<file path="src/rtl/ts_pkg.sv">
// Shared constants, FSM encoding and tag helper for the TS ingest arbiter.
package ts_pkg;

  localparam int TS_DESC_WORDS    = 4;
  localparam int TS_PAYLOAD_WORDS = 47;
  localparam int TS_PKT_WORDS     = TS_DESC_WORDS + TS_PAYLOAD_WORDS;

  typedef enum logic [1:0] {
    ST_IDLE = 2'd0,
    ST_READ = 2'd1,
    ST_GAP  = 2'd2
  } arb_state_e;

  // Channel tag written into the low byte of descriptor word 0 (wraps mod 256).
  function automatic logic [7:0] ts_tag(input logic [7:0] base, input logic [2:0] port);
    return base + {5'd0, port};
  endfunction

endpackage

</file>
<file path="src/rtl/rr_pick.sv">
// Combinational rotate-priority encoder: the first set request at or after start_i wins.
module rr_pick import ts_pkg::*; #(
  parameter int N_PORTS = 4
) (
  input  logic [N_PORTS-1:0] req_i,
  input  logic [2:0]         start_i,
  output logic               valid_o,
  output logic [2:0]         idx_o
);

  logic [7:0] req8_s;
  logic [3:0] pos_s;

  assign req8_s = 8'(req_i);

  // Walk the ring from the far end back to start so the nearest candidate is written last.
  always_comb begin
    valid_o = 1'b0;
    idx_o   = 3'd0;
    pos_s   = 4'd0;
    for (int i = N_PORTS - 1; i >= 0; i--) begin
      pos_s = {1'b0, start_i} + 4'(i);
      if (pos_s >= 4'(N_PORTS)) begin
        pos_s = pos_s - 4'(N_PORTS);
      end else begin
        pos_s = pos_s;
      end
      if (req8_s[pos_s[2:0]]) begin
        valid_o = 1'b1;
        idx_o   = pos_s[2:0];
      end else begin
        valid_o = valid_o;
        idx_o   = idx_o;
      end
    end
  end

endmodule

</file>
<file path="src/rtl/ts_in_arb.sv">
// Packet-granular round-robin arbiter feeding the single CSA ingest port from N channel FIFOs.
module ts_in_arb import ts_pkg::*; #(
  parameter int         N_PORTS    = 4,
  parameter int         PKT_WORDS  = TS_PKT_WORDS,
  parameter int         GAP_CYCLES = 6,
  parameter bit         TAG_EN     = 1'b1,
  parameter logic [7:0] TAG_BASE   = 8'h01
) (
  input  logic                    clk_main,
  input  logic                    rst,
  input  logic [N_PORTS*32-1:0]   port_din,
  input  logic [N_PORTS-1:0]      port_pkt_rdy,
  input  logic [N_PORTS-1:0]      port_en,
  output logic [N_PORTS-1:0]      port_rd,
  output logic [31:0]             ts_dout,
  output logic                    ts_dout_en,
  output logic [2:0]              cur_port,
  output logic                    busy,
  output logic [15:0]             pkt_count
);

  localparam logic [5:0] LAST_WORD = 6'(PKT_WORDS - 1);
  localparam logic [7:0] GAP_LAST  = (GAP_CYCLES >= 2) ? 8'(GAP_CYCLES - 2) : 8'd0;

  arb_state_e          state_q, state_d;
  logic [2:0]          grant_q, grant_d;
  logic [2:0]          cur_port_q, cur_port_d;
  logic [5:0]          wcnt_q, wcnt_d;
  logic [7:0]          gcnt_q, gcnt_d;
  logic [N_PORTS-1:0]  port_rd_q, port_rd_d;
  logic [15:0]         pkt_count_q, pkt_count_d;
  logic                busy_q;
  logic                rd_dly_q;
  logic                first_q;
  logic [31:0]         ts_dout_q, ts_dout_d;
  logic                ts_dout_en_q, ts_dout_en_d;

  logic [2:0]          start_s;
  logic                pick_valid_s;
  logic [2:0]          pick_idx_s;
  logic [31:0]         din_sel_s;

  function automatic logic [N_PORTS-1:0] onehot(input logic [2:0] idx);
    logic [7:0] v;
    v = 8'd1 << idx;
    return v[N_PORTS-1:0];
  endfunction

  assign start_s = (cur_port_q == 3'(N_PORTS - 1)) ? 3'd0 : cur_port_q + 3'd1;

  rr_pick #(.N_PORTS(N_PORTS)) u_pick (
    .req_i   (port_pkt_rdy & port_en),
    .start_i (start_s),
    .valid_o (pick_valid_s),
    .idx_o   (pick_idx_s)
  );

  // Read-data mux for the granted channel.
  always_comb begin
    din_sel_s = 32'd0;
    for (int k = 0; k < N_PORTS; k++) begin
      din_sel_s = (grant_q == 3'(k)) ? port_din[32*k +: 32] : din_sel_s;
    end
  end

  // Next-state logic: grant in IDLE, pop PKT_WORDS words in READ, hold off in GAP.
  always_comb begin
    state_d     = state_q;
    grant_d     = grant_q;
    cur_port_d  = cur_port_q;
    wcnt_d      = wcnt_q;
    gcnt_d      = gcnt_q;
    port_rd_d   = '0;
    pkt_count_d = pkt_count_q;
    case (state_q)
      ST_IDLE: begin
        if (pick_valid_s) begin
          grant_d    = pick_idx_s;
          cur_port_d = pick_idx_s;
          wcnt_d     = 6'd0;
          port_rd_d  = onehot(pick_idx_s);
          state_d    = ST_READ;
        end else begin
          state_d = ST_IDLE;
        end
      end
      ST_READ: begin
        // wcnt_q is the index of the word being popped this cycle.
        if (wcnt_q == LAST_WORD) begin
          pkt_count_d = pkt_count_q + 16'd1;
          gcnt_d      = 8'd0;
          state_d     = (GAP_CYCLES == 1) ? ST_IDLE : ST_GAP;
        end else begin
          wcnt_d    = wcnt_q + 6'd1;
          port_rd_d = onehot(grant_q);
        end
      end
      ST_GAP: begin
        if (gcnt_q == GAP_LAST) begin
          state_d = ST_IDLE;
        end else begin
          gcnt_d = gcnt_q + 8'd1;
        end
      end
      default: begin
        state_d = ST_IDLE;
      end
    endcase
  end

  // Output word: FIFO data lands one cycle after the pop and is registered here.
  always_comb begin
    ts_dout_d    = ts_dout_q;
    ts_dout_en_d = 1'b0;
    if (rd_dly_q) begin
      ts_dout_d    = {din_sel_s[31:8],
                      (TAG_EN && first_q) ? ts_tag(TAG_BASE, grant_q) : din_sel_s[7:0]};
      ts_dout_en_d = 1'b1;
    end else begin
      ts_dout_d    = ts_dout_q;
      ts_dout_en_d = 1'b0;
    end
  end

  // State and datapath registers; reset abandons any packet in flight.
  always_ff @(posedge clk_main or posedge rst) begin
    if (rst) begin
      state_q      <= ST_IDLE;
      grant_q      <= 3'd0;
      cur_port_q   <= 3'(N_PORTS - 1);
      wcnt_q       <= 6'd0;
      gcnt_q       <= 8'd0;
      port_rd_q    <= '0;
      pkt_count_q  <= 16'd0;
      busy_q       <= 1'b0;
      rd_dly_q     <= 1'b0;
      first_q      <= 1'b0;
      ts_dout_q    <= 32'd0;
      ts_dout_en_q <= 1'b0;
    end else begin
      state_q      <= state_d;
      grant_q      <= grant_d;
      cur_port_q   <= cur_port_d;
      wcnt_q       <= wcnt_d;
      gcnt_q       <= gcnt_d;
      port_rd_q    <= port_rd_d;
      pkt_count_q  <= pkt_count_d;
      busy_q       <= (state_d != ST_IDLE);
      rd_dly_q     <= |port_rd_q;
      first_q      <= (state_q == ST_READ) && (wcnt_q == 6'd0);
      ts_dout_q    <= ts_dout_d;
      ts_dout_en_q <= ts_dout_en_d;
    end
  end

  assign port_rd    = port_rd_q;
  assign ts_dout    = ts_dout_q;
  assign ts_dout_en = ts_dout_en_q;
  assign cur_port   = cur_port_q;
  assign busy       = busy_q;
  assign pkt_count  = pkt_count_q;

endmodule

</file>
<file path="config.mk">
export PLATFORM = ihp-sg13g2
export DESIGN_NAME = ts_in_arb
export DESIGN_NICKNAME = d
export VERILOG_FILES = /design/src/rtl/ts_pkg.sv /design/src/rtl/rr_pick.sv /design/src/rtl/ts_in_arb.sv
export SDC_FILE = /design/constraint.sdc
export NUM_CORES = 1
export LEC_CHECK = 0
export BUFFER_PORTS_ARGS = -buffer_cell sg13g2_buf_2
export CAP_MARGIN = 20
export CORE_ASPECT_RATIO = 1.75
export CORE_UTILIZATION = 25
export DETAILED_ROUTE_END_ITERATION = 12
export GPL_TIMING_DRIVEN = 0
export PLACE_DENSITY_LB_ADDON = 0.15
export REMOVE_ABC_BUFFERS = 1
export SLEW_MARGIN = 10
export SYNTH_ARGS = -nofsm -noshare
export SYNTH_HDL_FRONTEND = slang
export SYNTH_SLANG_ARGS = --single-unit
</file>
<file path="constraint.sdc">
create_clock -name clk_main -period 1.8 [get_ports clk_main]
set_input_delay 0.36 -clock clk_main [delete_from_list [all_inputs] [get_ports clk_main]]
set_output_delay 0.36 -clock clk_main [all_outputs]
set_load 0.02 [all_outputs]
</file>
<file path="ihp-sg13g2_excerpts/config.mk">
# Excerpt of ihp-sg13g2/config.mk
# A value set with ?= is a default, which the design's own settings replace.
export DONT_USE_CELLS += \
sg13g2_lgcp_1 \
sg13g2_sighold \
sg13g2_slgcp_1 \
sg13g2_dfrbp_2
export IO_PLACER_V ?= Metal2
export IO_PLACER_H ?= Metal3
export MIN_ROUTING_LAYER    ?= Metal2
export MAX_ROUTING_LAYER    ?= Metal5
</file>
<file path="ihp-sg13g2_excerpts/tech.lef">
# Excerpt of ihp-sg13g2/lef/sg13g2_tech.lef
LAYER Metal2
  TYPE ROUTING ;
  DIRECTION VERTICAL ;
  PITCH 0.48 ;
  WIDTH 0.20 ;
END Metal2
LAYER Metal3
  TYPE ROUTING ;
  DIRECTION HORIZONTAL ;
  PITCH 0.42 ;
  WIDTH 0.20 ;
END Metal3
LAYER Metal4
  TYPE ROUTING ;
  DIRECTION VERTICAL ;
  PITCH 0.48 ;
  WIDTH 0.20 ;
END Metal4
LAYER Metal5
  TYPE ROUTING ;
  DIRECTION HORIZONTAL ;
  PITCH 0.42 ;
  WIDTH 0.20 ;
END Metal5
# Excerpt of ihp-sg13g2/lef/sg13g2_stdcell.lef
SITE CoreSite
  CLASS CORE ;
  SIZE 0.48 BY 3.78 ;
END CoreSite
</file>
<file path="ihp-sg13g2_excerpts/setRC.tcl">
# Excerpt of ihp-sg13g2/setRC.tcl
# kohm/um and pF/um, for estimates until the routed wires are extracted.
set_layer_rc -layer Metal2 -resistance 2.53519E-03 -capacitance 1.69121E-04
set_layer_rc -layer Metal3 -resistance 1.54329E-03 -capacitance 1.82832E-04
set_layer_rc -layer Metal4 -resistance 6.31424E-04 -capacitance 1.66454E-04
set_layer_rc -layer Metal5 -resistance 6.84051E-04 -capacitance 8.57431E-05
set_wire_rc -signal -resistance 2.07259E-03 -capacitance 1.73072E-04
set_wire_rc -clock -resistance 2.48603E-03 -capacitance 1.44812E-04
</file>
<file path="ihp-sg13g2_excerpts/cells.lib">
/* Parts of the Liberty data used for synthesis and timing (excerpt, values as in the source).
   Cells: for some kinds of gate, the type with the most instances after synthesis of the first run.
   Some cells of the worst setup path after layout of the first run are included. Some of that
   path's arcs have their delay table, with only the index points near the path's slews and loads.
   Of an arc's conditions, only those that set its delay on the path are kept. The other tables are
   samples, cut to their first index points. Other cells, attributes and tables are omitted. */
/* ihp-sg13g2/lib/sg13g2_stdcell_typ_1p20V_25C.lib */
library (sg13g2_stdcell_typ_1p20V_25C) {
  delay_model : table_lookup;
  capacitive_load_unit (1,pf);
  leakage_power_unit : "1pW";
  time_unit : "1ns";
  voltage_unit : "1V";
  nom_temperature : 25;
  nom_voltage : 1.2;
  operating_conditions (sg13g2_stdcell_typ_1p20V_25C) {
    process : 1;
    temperature : 25;
    voltage : 1.2;
  }
  power_lut_template (POWER_7x7ds1) {
    variable_1 : input_transition_time;
    variable_2 : total_output_net_capacitance;
  }
  lu_table_template (TIMING_DELAY_7x7ds1) {
    variable_1 : input_net_transition;
    variable_2 : total_output_net_capacitance;
  }
  power_lut_template (passive_POWER_7x1ds1) {
    variable_1 : input_transition_time;
  }
  cell (sg13g2_a22oi_1) {
    area : 10.8486;
    pin (Y) {
      direction : "output";
      function : "!((A1*A2)+(B1*B2))";
      max_capacitance : 0.3;
      timing () {
        related_pin : "B1";
        timing_sense : negative_unate;
        timing_type : combinational;
        when : "(A1 * !A2)";
        cell_rise (TIMING_DELAY_7x7ds1) {
          index_1 ("0.0186, 0.0966, 0.174");
          index_2 ("0.001, 0.0234, 0.039");
          values ( \
            "0.0570122, 0.189285, 0.279486", \
            "0.0875936, 0.225227, 0.315707", \
            "0.108453, 0.259634, 0.350844" \
          );
        }
      }
    }
    pin (A1) {
      direction : "input";
      capacitance : 0.00310361;
    }
    pin (A2) {
      direction : "input";
      capacitance : 0.00309569;
    }
    pin (B1) {
      direction : "input";
      capacitance : 0.00303787;
    }
    pin (B2) {
      direction : "input";
      capacitance : 0.00301539;
    }
  }
  cell (sg13g2_buf_1) {
    area : 7.2576;
    pin (X) {
      direction : "output";
      function : "A";
      max_capacitance : 0.3;
      timing () {
        related_pin : "A";
        timing_sense : positive_unate;
        timing_type : combinational;
        cell_rise (TIMING_DELAY_7x7ds1) {
          index_1 ("0.0186, 0.0966, 0.174, 0.3294, 0.6408");
          index_2 ("0.039, 0.0648, 0.108");
          values ( \
            "0.158891, 0.230819, 0.350969", \
            "0.192875, 0.26469, 0.385024", \
            "0.214343, 0.286279, 0.406452", \
            "0.246186, 0.317797, 0.437829", \
            "0.292117, 0.363637, 0.483223" \
          );
        }
      }
    }
    pin (A) {
      direction : "input";
      capacitance : 0.00226339;
    }
  }
  cell (sg13g2_dfrbpq_1) {
    area : 48.9888;
    cell_leakage_power : 510.516;
    pin (Q) {
      direction : "output";
      function : "IQ";
      max_capacitance : 0.3;
      timing () {
        related_pin : "CLK";
        timing_sense : non_unate;
        timing_type : rising_edge;
        cell_rise (TIMING_DELAY_7x7ds1) {
          index_1 ("0.0186, 0.0966, 0.174");
          index_2 ("0.001, 0.0234");
          values ( \
            "0.156312, 0.221556", \
            "0.193883, 0.259702", \
            "0.219552, 0.28525" \
          );
        }
      }
    }
    pin (CLK) {
      direction : "input";
      capacitance : 0.00276968;
      internal_power () {
        rise_power (passive_POWER_7x1ds1) {
          index_1 ("0.0186, 0.0966, 0.174");
          values ( \
            "0.0110468, 0.0106605, 0.0106869" \
          );
        }
      }
    }
    pin (D) {
      direction : "input";
      capacitance : 0.00141962;
    }
    pin (RESET_B) {
      direction : "input";
      capacitance : 0.00508666;
    }
    ff (IQ,IQN) {
      clear : "RESET_B'";
      clocked_on : "CLK";
      next_state : "D";
    }
  }
  cell (sg13g2_inv_1) {
    area : 5.4432;
    pin (Y) {
      direction : "output";
      function : "!(A)";
      max_capacitance : 0.3;
      timing () {
        related_pin : "A";
        timing_sense : negative_unate;
        timing_type : combinational;
        cell_fall (TIMING_DELAY_7x7ds1) {
          index_1 ("0.0186, 0.0966");
          index_2 ("0.001, 0.0234");
          values ( \
            "0.0198838, 0.0721482", \
            "0.0396842, 0.11785" \
          );
        }
      }
    }
    pin (A) {
      direction : "input";
      capacitance : 0.00286745;
    }
  }
  cell (sg13g2_mux4_1) {
    area : 38.1024;
    cell_leakage_power : 464.975;
    pin (X) {
      direction : "output";
      function : "(A0*(!S0*!S1))+(A1*(S0*!S1))+(A2*(!S0*S1))+(A3*(S0*S1))";
      max_capacitance : 0.3;
      timing () {
        related_pin : "S0";
        timing_sense : negative_unate;
        timing_type : combinational;
        when : "(A2 * !A3 * S1)";
        cell_fall (TIMING_DELAY_7x7ds1) {
          index_1 ("0.0966, 0.174, 0.3294");
          index_2 ("0.001, 0.0234");
          values ( \
            "0.234428, 0.315231", \
            "0.259685, 0.3404", \
            "0.296848, 0.377372" \
          );
        }
      }
      internal_power () {
        related_pin : "S1";
        rise_power (POWER_7x7ds1) {
          index_1 ("0.0186, 0.0966, 0.174");
          index_2 ("0.001, 0.0234");
          values ( \
            "0.00743647, 0.00773567", \
            "0.00772987, 0.00809227", \
            "0.00800182, 0.00827592" \
          );
        }
      }
    }
    pin (A0) {
      direction : "input";
      capacitance : 0.0027824;
    }
    pin (A1) {
      direction : "input";
      capacitance : 0.00275974;
    }
    pin (A2) {
      direction : "input";
      capacitance : 0.00278105;
    }
    pin (A3) {
      direction : "input";
      capacitance : 0.00284281;
    }
    pin (S0) {
      direction : "input";
      capacitance : 0.00824878;
    }
    pin (S1) {
      direction : "input";
      capacitance : 0.00501805;
    }
  }
  cell (sg13g2_nor2_1) {
    area : 7.2576;
    cell_leakage_power : 82.9235;
    pin (Y) {
      direction : "output";
      function : "!(A+B)";
      max_capacitance : 0.3;
    }
    pin (A) {
      direction : "input";
      capacitance : 0.00304068;
    }
    pin (B) {
      direction : "input";
      capacitance : 0.00291906;
    }
  }
}
</file>
Cells and area after synthesis of the first run, for the excerpt's cell types
instances and area
  library cell      count  area (µm²)
  dfrbpq_1          76     3,723.1
  mux4_1            30     1,143.1
  nor2_1            23     166.9
  buf_1             16     116.1
  inv_1             15     81.6
  a22oi_1           10     108.5
  other types (28)  166    2,052.1
  all cells         336    7,391.5

Worst setup path after layout of the first run, arc by arc
With extracted wires. A load is pins plus wire; the timer also models wire resistance, so a delay can differ from the table's value at that load.

start of the path
  kind = reg2reg
  clock arrival at the launching flip-flop = 0.2896 ns

arcs
  library cell  timing arc  edge in and out  input wire delay (ns)  input slew (ns)  fanout  load (pF)  arc delay (ns)
  dfrbpq_1      CLK to Q    rise to rise     0.0000                 0.0271           2       0.0151     0.2015
  buf_1         A to X      rise to rise     0.0003                 0.0698           7       0.0811     0.2970
  buf_1         A to X      rise to rise     0.0004                 0.3334           8       0.0667     0.3228
  buf_2         A to X      rise to rise     0.0014                 0.2758           8       0.0872     0.2713
  mux4_1        S0 to X     rise to fall     0.0004                 0.1840           1       0.0094     0.2921
  a22oi_1       B1 to Y     fall to rise     0.0002                 0.0579           1       0.0037     0.0889
  inv_1         A to Y      rise to fall     0.0000                 0.0757           1       0.0026     0.0395

at the end point
  data arrival time = 1.8055 ns
  data required time = 1.9777 ns
  slack = 0.1722 ns

==> results of run 1 <==
[synth_stat cells (all sizes together), types with 8 or more instances]
master	number	area, sq um
dfrbpq	76	3723
mux4	30	1143
mux2	29	526.2
buf	25	223.2
nor2	23	166.9
xnor2	17	246.8
inv	15	81.65
nand3	15	136.1
nand2	11	79.83
o21ai	11	99.79
a22oi	10	108.5
xor2	10	145.2
nand4	8	87.09
[registers in the layout (all words and copies together), names as in the netlist]
name and flops:
pkt_count 16, ts_dout_en 1, rd_dly_q 1, busy 1, state_q 2, cur_port 2, port_rd 4, gcnt_q 8
grant_q 2, wcnt_q 6, ts_dout 32, first_q 1
[per-stage QoR]
stage	area [sq um]	power [W]
floorplan	7169	0.005232
global placement	8920	0.006147
detailed placement	9166	0.006033
CTS	9939	0.007991
global route	9939	0.008285
finish	9939	0.007886
[critical path: stages, from the launching register on]
cell      delay, ns
dfrbpq_1       0.20
buf_1          0.30
buf_1          0.32
buf_2          0.27
mux4_1         0.29
a22oi_1        0.09
inv_1          0.04
[where the power goes]
group | internal, W | switching (W)
Combinational | 0.00144 | 0.00124
Clock | 0.00133 | 0.000570
Sequential | 0.00309 | 0.000217
Total | 0.00586 | 0.00202
[worst max path at each step]
stage,start,cells after the start,end
final,grant_q[0]$_DFFE_PP0P_,6,ts_dout[3]$_DFFE_PP0P_
after CTS,grant_q[0]$_DFFE_PP0P_,6,ts_dout[3]$_DFFE_PP0P_
after global routing,grant_q[0]$_DFFE_PP0P_,6,ts_dout[3]$_DFFE_PP0P_
after detailed placement,grant_q[0]$_DFFE_PP0P_,6,ts_dout[3]$_DFFE_PP0P_
after floorplan,rst,1,busy$_DFF_PP0_
after global placement,rst,2,ts_dout[25]$_DFFE_PP0P_
[what timing repair did]
action / 4_1_cts / 5_1_grt
hold endpoints to repair: 0 / 0
gates resized for setup: 1 / 0
setup endpoints to repair: 4 / 0
setup buffers: 0 / 0
[logic make-up after synthesis]
kind of cell              after synthesis  share of synthesized area (%)
buffers and inverters                  40                          4.124
AOI/OAI and AO/OA                      34                          4.929
other                                   1                        0.09819
xor gates and xnor gates               27                          5.302
and+or+nand+nor                        99                          12.59
DFF                                    76                          50.37
muxes                                  59                          22.58
[cell type report]
cell class / instances / share of cell area, %
clock inverters: 4 / 0.2191
flip-flops and latches: 76 / 37.46
clock buffers: 17 / 7.539
tie cells: 1 / 0.07302
multi-input cells: 219 / 33.77
repair buffers: 227 / 20.12
inverters: 15 / 0.8215
[cell usage in the layout (no fill, tap or decap)]
| cell | n |
|---|---|
| buf_2 | 194 |
| dfrbpq_1 | 76 |
| buf_1 | 33 |
| mux4_1 | 30 |
| mux2_1 | 29 |
| nor2_1 | 23 |
| inv_1 | 19 |
| xnor2_1 | 17 |
| buf_16 | 16 |
| nand3_1 | 15 |
| nand2_1 | 11 |
| o21ai_1 | 11 |
| a22oi_1 | 10 |
| xor2_1 | 10 |
| nand4_1 | 8 |
| nand2b_1 | 7 |
| and2_1 | 7 |
| nor2b_1 | 6 |
| a21oi_1 | 5 |
| a221oi_1 | 4 |
| nor3_1 | 4 |
| or3_1 | 3 |
| or2_1 | 3 |
| a21o_1 | 3 |
| nor4_1 | 3 |
| nor4_2 | 2 |
| and4_1 | 2 |
| nand3b_1 | 2 |
| and4_2 | 1 |
| a21oi_2 | 1 |
| nor3_2 | 1 |
| or4_1 | 1 |
| tielo | 1 |
| buf_8 | 1 |
[metal layers]
metal / wire [um] / share of wire [%]
Metal2: 8888 / 47
Metal3: 10070 / 53
Metal4: 102 / 0.54
Metal5: 0 / 0
==> reports/results.txt, run 1 <==
port buffer count = 193
Worst EP required = 1.98 ns
GR Util Metal4 = 0%
FF-to-FF Start = grant_q[0]$_DFFE_PP0P_
die area = 43,300 sq um
outcome = finished, violations left
DRT Wirelength = 19,060 um
FF/Latch Area = 3723 sq um
I/O pins = 195
CTS Buf Count = 17
critical setup path kind = register to register
peak supply drop = 10,820 uV
Final min period = 1.628 ns
crit start category = register
Max Cap Viol = 0
vias per inst = 5.950
WP data arrival = 1.81 ns
per-cell routed wire length = 34.10 um
Final TNS setup = 0 ns
Hold Crit Class = register to register
R2R cell count = 6
H-Tree Depth = 4
Cells after Synth = 336
area occupied by multi-input gates = 3357 sq um
largest net degree at the start of global routing = 17
Synth cell types = 34
Fmax = 0.6143 GHz
Yosys reg bits = 76
Clk Latency, worst-skew pair = 0.29 ns
CTS Sinks = 76
Seq/Total Area, Yosys = 50.37%
CP max FO = 8
warnings from Yosys = 1
Hold-fix buffers, CTS = 0
hold path startpoint = pkt_count[15]$_DFFE_PP0P_
final setup violation count = 0
Critical Path Sink Type = register
failing checks = max-fanout violations
relative slew slack = 83.05%
P_leak = 1252 nW
GR peak layer = Metal2
RSZ-0062 raised after global routing = false
pwr dens = 793.5 nW/um^2
Max Transition Viols Final = 0
# rows = 59
CTS max path bufs = 2
max-fanout violation count = 1
Core Region = 28,900 sq um
vias in the first global route = 3,686
die width = 165.0 um
share of layout cells above drive strength 1 = 38.64%
Hold Crit Depth = 1
antenna-violating nets left = 0
Reg2Reg Setup Slack = 0.17 ns
reg2reg end = ts_dout[3]$_DFFE_PP0P_
Core Util, Final = 34.39%
Inst Count DP = 538
Remaining DRCs = 0
RePlAce Congestion = 0.4903
Post-Syn Area per Cell = 22.00 sq um
drt first pass iters = 4
Metal3 usage = 10.24%
hold endpoint = pkt_count[15]$_DFFE_PP0P_
Die Height = 262.5 um
# diodes = 0
antenna violations before repair = 0
Tot GR Track Use = 5.791%
# Taps = 0
Metal2 Track Usage GR = 13.11%
post-place setup slack = -0.006309 ns
final worst-path setup slack = 0.1722 ns
Area growth syn-to-layout = 34.46%
DP HPWL = 15,810 um
final-report hold violation count = 0
total gr overflow = 0
TritonCTS clock tree = done
initial core utilization = 25.57%
Final Cycle Share = 90.43%
ys flop type = dfrbpq_1
first-pass GRT wire length = 27,540 um
Cell Area, Synth = 7392 sq um
routed via count = 3,326
DRT iter0 DRCs = 158
Worst-Margin Slew = 0.4251 ns
CTS root buffer = buf_8
Hold WS = 0.2793 ns
clk_skew = 0.004880 ns
Fill cells = 1,858
Non-Filler Instances = 559
CTS clk-pin slew, worst paths = 0.03 ns
Final nets = 695
(Power assumes the default switching activity.)
==> run 2, diff against run 1 <==
- BUFFER_PORTS_ARGS: -buffer_cell sg13g2_buf_2 -> unset
- DONT_BUFFER_PORTS: unset -> 1
- MAX_ROUTING_LAYER: unset -> Metal4
- SYNTH_HIERARCHICAL: unset -> 1
==> reports/results.txt, run 2 <==
Overall Power = 0.007657 W
# diodes = 0
antenna-violating nets left = 0
top cells by area, synth = dfrbpq_1, mux4_1, a22oi_1
area leader, netlist = dfrbpq_1
Worst-Margin Slew = 0.4509 ns
Final Cycle Share = 91.39%
share of the synthesized area in the top cell type = 46.81%
DP HPWL = 16,570 um
Yosys reg bits = 77
Max Cap Viol = 0
Inst Count DP = 437
ys flop type = dfrbpq_1
P_leak = 1472 nW
peak supply drop = 5693 uV
routed via count = 3,284
Hold-fix buffers, CTS = 0
Hold Crit Class = register to register
Fmax = 0.6079 GHz
drt first pass iters = 4
CTS root buffer = buf_8
# Taps = 0
CTS max path bufs = 2
Die Height = 272.5 um
CTS Buf Count = 17
largest net degree at the start of global routing = 17
share of layout cells above drive strength 1 = 7.826%
per-cell routed wire length = 44.28 um
RSZ-0062 raised after global routing = false
vias in the first global route = 3,454
antenna violations before repair = 0
H-Tree Depth = 4
largest stage delay on the critical path = 0.30 ns
Area growth syn-to-layout = 10.72%
post-place setup slack = -0.3466 ns
CP max FO = 8
Max Transition Viols Final = 0
final-report hold violation count = 0
first-pass GRT wire length = 28,500 um
initial core utilization = 25.41%
Cell Area, Synth = 8060 sq um
# rows = 62
top post-synthesis cells by count = dfrbpq_1, inv_1, a22oi_1, mux4_1, o21ai_1
outcome = finished, violations left
Critical Path Sink Type = register
CTS Sinks = 77
Worst EP required = 1.98 ns
total gr overflow = 0
Final nets = 597
die width = 170.7 um
final worst-path setup slack = 0.1550 ns
crit start category = register
Core Region = 31,720 sq um
Seq/Total Area, Yosys = 46.81%
CTS clk-pin slew, worst paths = 0.03 ns
max-fanout violation count = 1
clk_skew = 0.003614 ns
Final min period = 1.645 ns
most frequent cells in the layout = dfrbpq_1, inv_1, buf_1, a22oi_1, mux4_1
relative slew slack = 82.02%
slowest CP cell = mux4_1
Clk Latency, worst-skew pair = 0.29 ns
Remaining DRCs = 0
Non-Filler Instances = 460
RePlAce Congestion = 0.6216
CP most frequent cell = buf_1
Final TNS setup = 0 ns
DRT iter0 DRCs = 131
Post-Syn Area per Cell = 19.14 sq um
max reg flops = 32
warnings from Yosys = 4
vias per inst = 7.139
critical setup path kind = register to register
Tot GR Track Use = 7.954%
Critical Path, Cell by Cell = buf_1 -> buf_4 -> buf_1 -> buf_2 -> mux4_1 -> a21oi_1 -> o21ai_1 -> mux2_1
WP data arrival = 1.82 ns
Synth cell types = 39
most numerous cell in the Yosys netlist = dfrbpq_1
port buffer count = 0
Cells after Synth = 421
DRT Wirelength = 20,370 um
pwr dens = 858.1 nW/um^2
I/O pins = 195
final setup violation count = 0
commonest non-fill, non-tap cell in the layout = dfrbpq_1
die area = 46,530 sq um
failing checks = max-fanout violations
TritonCTS clock tree = done
Core Util, Final = 28.13%
[run 2: metrics by stage]
step                      hold WS (ns)  instance area [sq um]
after detailed placement        0.3048                   8078
after CTS                       0.3133                   8876
after global placement          0.3054                   7744
after global routing            0.3129                   8923
final                           0.3122                   8923
after floorplan                 0.2843                   7744
[run 2: repair_timing]
item,4_1_cts,5_1_grt
gates resized for setup,8,8
setup buffers,2,1
setup endpoints to repair,19,12
pin swaps,2,3
[run 2: area by class of cell]
cell class                      instances  area [sq um]
Clock buffer                           17         749.3
Clock inverter                          3         16.33
Fill cell                            2118         22800
Inverter                               49         295.7
Multi-Input combinational cell        264          3674
Sequential cell                        77          3772
Tie cell                                1         7.258
Timing Repair Buffer                   49         408.2
[run 2: power by group]
part | internal, W | total (W) | switching (W)
clock | 0.00133 | 0.00192 | 0.000586
sequential | 0.00300 | 0.00347 | 0.000477
combinational | 0.00115 | 0.00226 | 0.00112
total | 0.00548 | 0.00766 | 0.00218
[run 2: cells by family (layout without fill, tap and decap cells)]
kind of cell	count (synthesis)	after routing	share of synthesized area (%)
simple gates	121	121	14.41
compound gates	81	81	10.43
buf+inv	79	118	7.588
flops	77	77	46.81
mux	40	40	16.71
xor+xnor	22	22	3.963
other cells	1	1	0.09006
[run 2: final timing paths]
| check | startpoint | endpoint | slack, ns | cells after the start |
|---|---|---|---|---|
| worst max-delay path | grant_q[0]$_DFFE_PP0P_ | ts_dout[2]$_DFFE_PP0P_ | 0.16 | 8 |
| worst min-delay path | gcnt_q[7]$_DFFE_PP0P_ | gcnt_q[7]$_DFFE_PP0P_ | 0.31 | 2 |
| worst max register to register | grant_q[0]$_DFFE_PP0P_ | ts_dout[2]$_DFFE_PP0P_ | 0.16 | 8 |
| worst min register to register | gcnt_q[7]$_DFFE_PP0P_ | gcnt_q[7]$_DFFE_PP0P_ | 0.31 | 2 |
| max in group asynchronous | rst | gcnt_q[5]$_DFFE_PP0P_ | 0.58 | 5 |
| min in group asynchronous | rst | ts_dout[27]$_DFFE_PP0P_ | 0.37 | 2 |
[run 2: routing by layer]
metal	wire length [um]	track usage (%)	up-vias
Metal4	383	0	0
Metal1	-	-	1687
Metal2	11390	15.50	1560
Metal3	8592	8.275	37
Metal5	0	-	-
[run 2: worst max-delay path: cells and delay by family, from the launching register on]
kind	cells	cell delay (ns)
buffers and inverters	4	0.77
multiplexers	2	0.42
flip-flops	1	0.17
AO/OA/AOI/OAI	2	0.16
==> run 3, diff against run 2 <==
- clock period: 1.8 -> 2.1 ns (I/O delays scaled with it)
==> reports/results.txt, run 3 (same netlist as run 2, synthesis figures left out) <==
final setup violation count = 0
Largest delay share family, worst path = compound AO/OA/AOI/OAI gates
DR WL Metal4 = 172 um
Worst EP required = 2.27 ns
CTS Buf Count = 17
largest net degree at the start of global routing = 17
TritonCTS clock tree = done
first-pass GRT wire length = 28,420 um
RSZ-0062 raised after global routing = false
largest stage delay on the critical path = 0.24 ns
Worst-Margin Slew = 0.4736 ns
Tot GR Track Use = 7.945%
drt first pass iters = 4
Final nets = 596
Critical Path Sink Type = register
CTS max path bufs = 2
failing checks = max-fanout violations
Final Cycle Share = 89.29%
commonest non-fill, non-tap cell in the layout = dfrbpq_1
WP data arrival = 2.05 ns
die area = 46,530 sq um
slowest CP cell = o21ai_1
Seq pwr share = 45.7%
relative slew slack = 81.11%
Area growth syn-to-layout = 10.06%
DR WL Metal3 = 8568 um
Area after DPL = 8078 sq um
CTS clk-pin slew, worst paths = 0.03 ns
pwr dens = 734.3 nW/um^2
outcome = finished, violations left
clk_skew = 0.003515 ns
per-cell routed wire length = 44.17 um
Power Internal = 0.004655 W
antenna violations before repair = 0
vias per inst = 7.131
routed via count = 3,273
CTS Sinks = 77
# rows = 62
Clk Latency, worst-skew pair = 0.29 ns
Final min period = 1.875 ns
Critical Path, Cell by Cell = buf_4 -> xor2_1 -> buf_1 -> buf_1 -> nor2b_2 -> o21ai_1 -> a221oi_1 -> or2_1 -> o21ai_1 -> a21oi_2 -> or2_1
CTS root buffer = buf_8
Sw Pwr = 0.001857 W
CP max FO = 8
H-Tree Depth = 4
DRT iter0 DRCs = 143
Max Transition Viols Final = 0
DRT Wirelength = 20,280 um
DP HPWL = 16,570 um
RePlAce Congestion = 0.6216
crit start category = register
# Taps = 0
vias in the first global route = 3,449
max-fanout violation count = 1
die width = 170.7 um
Hold Crit Class = register to register
post-place setup slack = -0.04662 ns
Comb pwr share = 29.0%
Inst Count DP = 437
port buffer count = 0
Final TNS setup = 0 ns
CP Buf/Inv Count = 3
Die Height = 272.5 um
Core Util, Final = 27.96%
final-report hold violation count = 0
switch share = 28.51%
Hold-fix buffers, CTS = 0
# diodes = 0
Non-Filler Instances = 459
share of layout cells above drive strength 1 = 6.100%
Fmax = 0.5333 GHz
max reg flops = 32
Reg2Reg Setup Slack = 0.22 ns
Remaining DRCs = 0
P_leak = 1474 nW
Max Cap Viol = 0
critical setup path kind = register to register
total gr overflow = 0
Core Region = 31,720 sq um
Metal2 wire length = 11,540 um
initial core utilization = 25.41%
peak supply drop = 4489 uV
Clock power frac = 25.3%
final worst-path setup slack = 0.2250 ns
Final Cell Area = 8871 sq um
most frequent cells in the layout = dfrbpq_1, inv_1, buf_1, a22oi_1, mux4_1
antenna-violating nets left = 0
I/O pins = 195
[run 3: stage by stage]
step                      power, W  hold slack, ns
after floorplan           0.004409          0.2843
after global placement    0.004886          0.3054
after detailed placement  0.004900          0.3048
after CTS                 0.006577          0.3133
after global routing      0.006853          0.3315
final                     0.006514          0.3124
[run 3: path summary, 6_finish.rpt]
kind / from / endpoint / cells past startpoint
max in group asynchronous: rst / gcnt_q[5]$_DFFE_PP0P_ / 5
min: gcnt_q[7]$_DFFE_PP0P_ / gcnt_q[7]$_DFFE_PP0P_ / 2
min in group asynchronous: rst / ts_dout[27]$_DFFE_PP0P_ / 2
max reg2reg: cur_port[0]$_DFFE_PP1P_ / busy$_DFF_PP0_ / 11
max: cur_port[0]$_DFFE_PP1P_ / busy$_DFF_PP0_ / 11
min reg2reg: gcnt_q[7]$_DFFE_PP0P_ / gcnt_q[7]$_DFFE_PP0P_ / 2
[run 3: worst reg2reg max path: cells and delay by family, from the launching register on]
kind / cells / stage delay, ns
AO/OA/AOI/OAI: 4 / 0.55
XOR/XNOR: 1 / 0.12
buffers and inverters: 3 / 0.53
flip-flops: 1 / 0.19
AND/OR/NAND/NOR: 3 / 0.36
[run 3: final cells by class]
type | instances | area, sq um
Inverter | 49 | 295.7
Multi-Input combinational cell | 264 | 3674
Tie cell | 1 | 7.258
Timing Repair Buffer | 48 | 355.6
Fill cell | 2122 | 22850
Clock buffer | 17 | 749.3
Sequential cell | 77 | 3772
Clock inverter | 3 | 16.33
[run 3: power by group through the flow]
stage          registers, W  logic [W]  clock network [W]
2_1_floorplan       0.00308    0.00133                  0
3_3_place_gp        0.00327    0.00162                  0
3_5_place_dp        0.00300    0.00190                  0
4_1_cts             0.00299    0.00191            0.00168
5_1_grt             0.00302    0.00209            0.00175
6_report            0.00297    0.00189            0.00165
[run 3: repair_timing]
action	in CTS	in global routing
setup buffers	0	2
gates resized for setup	1	2
endpoints found under the setup margin	5	6
pin swaps	0	1
[run 3: per-layer routing]
layer / part of all wire (%) / GRT usage [%]
Metal4: 0.85 / 0
Metal5: 0 / -
Metal3: 42 / 8.268
Metal2: 57 / 15.48
